### src/rtl/uart_rx_monitor.sv
// uart_rx_monitor: 8N1 UART receiver feeding a show-ahead byte FIFO with sticky error flags.
// Define UART_RX_MONITOR_PARITY_EN for 8E1 frames and a parity_error output.
module uart_rx_monitor #(
  parameter int CLOCK_FREQUENCY = 50000000,
  parameter int BAUD_RATE = 115200,
  parameter int FIFO_DEPTH = 16
) (
  input  logic                          clock,
  input  logic                          reset,
  input  logic                          uart_rx,
  output logic [7:0]                    rx_data,
  output logic                          rx_valid,
  input  logic                          rx_ready,
  output logic [$clog2(FIFO_DEPTH):0]   fifo_count,
  output logic                          framing_error,
  output logic                          overflow,
`ifdef UART_RX_MONITOR_PARITY_EN
  output logic                          parity_error,
`endif
  input  logic                          clear_errors,
  output logic [15:0]                   byte_count
);
  localparam int CPB = CLOCK_FREQUENCY / BAUD_RATE;
  localparam int HALF = CPB / 2;
  localparam int CW = $clog2(CPB);
  localparam int AW = $clog2(FIFO_DEPTH);

  typedef enum logic [2:0] {IDLE, START, DATA, PARITY, STOP, BREAK_WAIT} state_t;

  state_t state_q, state_d;
  logic [1:0] sync_q;
  logic [CW-1:0] cnt_q, cnt_d;
  logic [2:0] idx_q, idx_d;
  logic [7:0] shift_q, shift_d;
  logic framing_q, framing_d, ovf_q, ovf_d;
  logic push, set_fe, bit_end, rx_s, pop, full, wr;
  logic [AW-1:0] wptr_q, rptr_q;
  logic [AW:0] count_q;
  logic [15:0] byte_count_q;
  logic [7:0] mem_q [FIFO_DEPTH];
`ifdef UART_RX_MONITOR_PARITY_EN
  logic par_bad_q, par_bad_d, perr_q, perr_d, set_pe;
`endif

  assign rx_s = sync_q[1];
  assign bit_end = cnt_q == CW'(CPB - 1);

  always_comb begin
    state_d = state_q;
    cnt_d = cnt_q + 1'b1;
    idx_d = idx_q;
    shift_d = shift_q;
    push = 1'b0;
    set_fe = 1'b0;
`ifdef UART_RX_MONITOR_PARITY_EN
    par_bad_d = par_bad_q;
    set_pe = 1'b0;
`endif
    case (state_q)
      IDLE: begin
        cnt_d = '0;
        state_d = rx_s ? IDLE : START;
      end
      START: if (cnt_q == CW'(HALF - 1)) begin
        cnt_d = '0;
        idx_d = '0;
        state_d = rx_s ? IDLE : DATA;
      end
      DATA: if (bit_end) begin
        cnt_d = '0;
        shift_d = {rx_s, shift_q[7:1]};
        idx_d = idx_q + 1'b1;
`ifdef UART_RX_MONITOR_PARITY_EN
        state_d = idx_q == 3'd7 ? PARITY : DATA;
`else
        state_d = idx_q == 3'd7 ? STOP : DATA;
`endif
      end
`ifdef UART_RX_MONITOR_PARITY_EN
      PARITY: if (bit_end) begin
        cnt_d = '0;
        par_bad_d = ^{shift_q, rx_s};
        set_pe = par_bad_d;
        state_d = STOP;
      end
`endif
      STOP: if (bit_end) begin
        cnt_d = '0;
`ifdef UART_RX_MONITOR_PARITY_EN
        push = rx_s & ~par_bad_q;
`else
        push = rx_s;
`endif
        set_fe = ~rx_s;
        state_d = rx_s ? IDLE : BREAK_WAIT;
      end
      BREAK_WAIT: begin
        cnt_d = '0;
        state_d = rx_s ? IDLE : BREAK_WAIT;
      end
      default: state_d = IDLE;
    endcase
  end

  // A push into a full FIFO survives only when the head is popped in the same cycle.
  assign pop = (count_q != '0) & rx_ready;
  assign full = count_q == (AW+1)'(FIFO_DEPTH);
  assign wr = push & (~full | pop);
  assign framing_d = set_fe | (framing_q & ~clear_errors);
  assign ovf_d = (push & full & ~pop) | (ovf_q & ~clear_errors);
`ifdef UART_RX_MONITOR_PARITY_EN
  assign perr_d = set_pe | (perr_q & ~clear_errors);
  assign parity_error = perr_q;
`endif

  always_ff @(posedge clock) begin
    if (reset) begin
      sync_q <= 2'b11;
      state_q <= IDLE;
      cnt_q <= '0;
      idx_q <= '0;
      shift_q <= '0;
      framing_q <= 1'b0;
      ovf_q <= 1'b0;
      wptr_q <= '0;
      rptr_q <= '0;
      count_q <= '0;
      byte_count_q <= '0;
`ifdef UART_RX_MONITOR_PARITY_EN
      par_bad_q <= 1'b0;
      perr_q <= 1'b0;
`endif
    end else begin
      sync_q <= {sync_q[0], uart_rx};
      state_q <= state_d;
      cnt_q <= cnt_d;
      idx_q <= idx_d;
      shift_q <= shift_d;
      framing_q <= framing_d;
      ovf_q <= ovf_d;
      wptr_q <= wptr_q + AW'(wr);
      rptr_q <= rptr_q + AW'(pop);
      count_q <= count_q + (AW+1)'(wr) - (AW+1)'(pop);
      byte_count_q <= byte_count_q + 16'(wr);
`ifdef UART_RX_MONITOR_PARITY_EN
      par_bad_q <= par_bad_d;
      perr_q <= perr_d;
`endif
    end
  end

  always_ff @(posedge clock) if (wr) mem_q[wptr_q] <= shift_q;

  assign rx_valid = count_q != '0;
  assign rx_data = rx_valid ? mem_q[rptr_q] : 8'h00;
  assign fifo_count = count_q;
  assign framing_error = framing_q;
  assign overflow = ovf_q;
  assign byte_count = byte_count_q;
endmodule

### config.mk
export PLATFORM = ihp-sg13g2
export DESIGN_NAME = uart_rx_monitor
export DESIGN_NICKNAME = d
export VERILOG_FILES = /design/src/rtl/uart_rx_monitor.sv
export SDC_FILE = /design/constraint.sdc
export NUM_CORES = 1
export LEC_CHECK = 0
export BUFFER_PORTS_ARGS = -buffer_cell sg13g2_buf_4
export CAP_MARGIN = 20
export CELL_PAD_IN_SITES_DETAIL_PLACEMENT = 1
export CELL_PAD_IN_SITES_GLOBAL_PLACEMENT = 1
export CORE_MARGIN = 18
export CORE_UTILIZATION = 40
export CTS_BUF_LIST = sg13g2_buf_8
export CTS_CLUSTER_DIAMETER = 60
export DETAILED_ROUTE_END_ITERATION = 8
export PLACE_DENSITY_LB_ADDON = 0.1
export SLEW_MARGIN = 20
export SYNTH_ARGS = -nofsm -noshare
export SYNTH_HDL_FRONTEND = slang
export SYNTH_SLANG_ARGS = --single-unit
export TNS_END_PERCENT = 30
### constraint.sdc
create_clock -name clock -period 4.05 [get_ports clock]
set_clock_uncertainty 0.05 [all_clocks]
set_input_delay 0.81 -clock clock [delete_from_list [all_inputs] [get_ports clock]]
set_output_delay 0.81 -clock clock [all_outputs]
set_load 0.1 [all_outputs]
==> impl_metrics.yaml <==
run_status:
  status: "complete, but fails checks"
  violations: "max-fanout violations"
floorplan:
  n_tap_cell: 0
  core_area_sq_mm: 0.04048
  fp-row-count: 53
  die-area_sq_mm: 0.05699
  die_x_um: 238.7
  die_y_um: 238.7
  start_util: 0.4061
  ios: 37
timing:
  rsz0062_at_grt: "no"
  final_max_slew_viol_count: 0
  fmax_ghz: 0.3545
  finalSetupTns_ns: 0
  fin_crit_sh: 0.6965
  setup_viol: 0
  finalHoldViolCount: 0
  fin_ws_ns: 1.229
  holdWs_ns: 0.2358
  period_minus_slack_ns: 2.821
  tightest_slew_ns: 0.8966
  slew_headroom: 0.6424
  drv_fanout: 1
critical_path:
  cp.arrival_ns: 1.96
  endpoint_kind: "output port"
  rr_worst_depth: 7
  worst_path_max_delay_cell: "buf_1"
  cpPeakStageDelay_ns: 0.37
  required_ns: 3.19
  crit_type: "reg -> out"
  reg2reg_from: "cnt_q[0]$_SDFF_PP0_"
  path_common_cell: "buf_1"
  path_cells: "buf_1 -> buf_1 -> mux4_1 -> nor2b_1 -> a21oi_1 -> o21ai_1 -> buf_4"
  cp-startpoint: "rptr_q[0]$_SDFF_PP0_"
  r2r_slack_ns: 1.74
  cp_max_fo: 8
  rr_endpoint: "mem_q[14][0]$_DFFE_PP_"
  start_kind: "flip-flop"
min_path:
  hold_class: "reg -> reg"
  worst_hold_path.num_cells: 1
  holdPathEnd: "sync_q[1]$_SDFF_PP1_"
  min_from: "sync_q[0]$_SDFF_PP1_"
grt:
  grt_overflow: 0
  grt_max_degree: 17
  grt.total_usage: 0.07002
  antenna_found_initial: 0
  grt_pass1_vias: 6466
  grt_pass1_wl_mm: 46.50
synthesis:
  synthXorXnorAreaFrac: 0.02031
  ys.flop_type: "dfrbpq_1"
  synth_compound_area_frac: 0.02935
  synth_top_area_frac: 0.5483
  ys_types: 32
  synthTopCellsByArea: "dfrbpq_1 55%, mux2_1 15%, mux4_1 8.6%"
  netlist_area_sq_mm: 0.01644
  synth_comb_area_leader: "multiplexers"
  ys_warn_count: 1
  avgSynthCellArea_sq_um: 22.80
  synth-simple-area-share: 0.1110
  yosys.area.top_type: "dfrbpq_1"
  ys_seq_area_frac: 0.5483
  ys_ff_latch: 184
  synth.area.mux_share: 0.2403
  synthCells: 721
cts:
  tritoncts: "built"
  cts.sinks: 184
  cts_buffers: 49
  clock_path_buffers: 3
  root_buffer: "buf_8"
  cts_setup_buffers: 0
  clk_pin_slew_ns: 0.03
  clkLatencyLatePin_ns: 0.31
  cts_resized: 0
  htreeDepth: 5
  cts_hold_buf: 0
detailed_routing:
  vias: 5741
  dr.pass1.iters: 4
  remaining_drc_errors: 0
  wl_per_cell_um: 30.49
  dr_wl_metal4_um: 189
  route.metal3.wl_mm: 13.18
  routed_via_density: 5.894
  routed_wl_mm: 29.70
  wl_metal2_mm: 16.33
  dr.first_iter.drc_count: 188
  antenna_left: 0
cells_and_area:
  drive_gt1_frac: 0.09138
  area_growth_syn_to_layout_pct: 16.11
  final_util: 0.4715
  n_antenna_cell: 0
  nFillCells: 2553
  fin_nets: 973
power:
  p_leak_uw: 1.366
  p_per_area_mw_per_mm2: 224.4
  worst_ir_drop_vdd_mv: 3.097
job:
  max-cap-violations: 0
placed_design:
  place_ws_ns: 1.430
  port_buffers: 36
  place.gp.congestion: 0.4981
  dp_hpwl_mm: 21.84
-- critical path: cells and delay by family, from the launching register on --
family                 cells  cell delay (ns)
AO/OA/AOI/OAI              2             0.19
AND/OR/NAND/NOR            1             0.10
flip-flops                 1             0.24
buffers and inverters      3             0.89
multiplexers               1             0.24
-- synthesized netlist by cell type, drive strengths merged (4+ instances only) --
| master | number |
|---|---|
| xnor2 | 10 |
| nor3 | 12 |
| mux2 | 140 |
| a21o | 4 |
| nor2b | 16 |
| xor2 | 13 |
| dfrbpq | 184 |
| a21oi | 26 |
| nor2 | 40 |
| mux4 | 37 |
| nand3b | 4 |
| nand2 | 38 |
| and3 | 5 |
| nand2b | 6 |
| o21ai | 18 |
| and2 | 15 |
| buf | 72 |
| nand3 | 26 |
| nor4 | 6 |
| inv | 13 |
| or3 | 5 |
| nand4 | 21 |
-- sequential cells by signal, indices dropped and copies added, names as in the netlist --
name,count
rptr_q,4
framing_error,1
overflow,1
mem_q,128
fifo_count,5
shift_q,8
state_q,3
cnt_q,9
sync_q,2
byte_count,16
wptr_q,4
idx_q,3
-- kinds of logic (layout without fill, tap and decap cells) --
kind of cell | Yosys count | in the layout
muxes | 177 | 177
DFF | 184 | 184
xor gates and xnor gates | 23 | 23
AOI/OAI and AO/OA | 51 | 51
buffers and inverters | 85 | 155
other | 1 | 184
and+or+nand+nor | 200 | 200
-- how the worst max path moves through the flow --
stage / depth (start not counted) / to
finish: 7 / rx_data[2]
CTS: 7 / rx_data[2]
global route: 7 / rx_data[2]
floorplan: 5 / rx_data[0]
global placement: 7 / mem_q[13][6]$_DFFE_PP_
detailed placement: 7 / mem_q[13][4]$_DFFE_PP_
-- cell type report --
cell class	instances	area (sq um)	area share
clock buffers	49	1156	0.06055
clock inverters	8	43.55	0.002281
inverters	13	70.76	0.003707
flip-flops and latches	184	9014	0.4722
tie cells	184	1335	0.06996
multi-input cells	451	6592	0.3453
repair buffers	85	878.2	0.04600
-- metrics by stage --
stage	instances	power, uW	cell area [sq um]
after detailed placement	917	2889	17890
after global routing	974	4415	19090
after global placement	917	2888	17890
final	974	4283	19090
after floorplan	904	2812	17770
after CTS	974	4317	19090
-- routing by layer --
layer | up-vias | global-route usage | share of wire
Metal5 | - | 0 | 0
Metal4 | 0 | 0.0006818 | 0.0064
Metal3 | 41 | 0.1128 | 0.44
Metal2 | 2642 | 0.1731 | 0.55
Metal1 | 3058 | - | -
-- placed cells by master, fill, tap and decap left out --
master | netlist | routed
dfrbpq_1 | 184 | 184
or2_1 | 3 | 3
or3_1 | 5 | 5
nor2b_1 | 16 | 16
and3_1 | 5 | 5
a21oi_1 | 26 | 26
nor2_2 | 1 | 1
nand3_1 | 26 | 26
mux2_1 | 140 | 140
nand3b_1 | 4 | 4
xor2_1 | 13 | 13
xnor2_1 | 10 | 10
nor3_1 | 12 | 12
buf_4 | 14 | 36
nor2_1 | 39 | 39
nor4_2 | 3 | 3
nand2_1 | 38 | 38
tiehi | 1 | 184
or4_1 | 1 | 1
inv_1 | 13 | 21
buf_1 | 41 | 49
a22oi_1 | 3 | 3
o21ai_1 | 18 | 18
and4_1 | 2 | 2
buf_8 | 7 | 49
and2_1 | 15 | 15
nand4_1 | 21 | 21
mux4_1 | 37 | 37
nor4_1 | 3 | 3
nand2b_1 | 6 | 6
a21o_1 | 4 | 4
-- power by group --
group / switching (uW) / internal (uW) / total [uW]
logic: 186 / 176 / 362
registers: 20.4 / 2480 / 2500
clock network: 526 / 892 / 1420
Power figures use the tool's default switching activity.
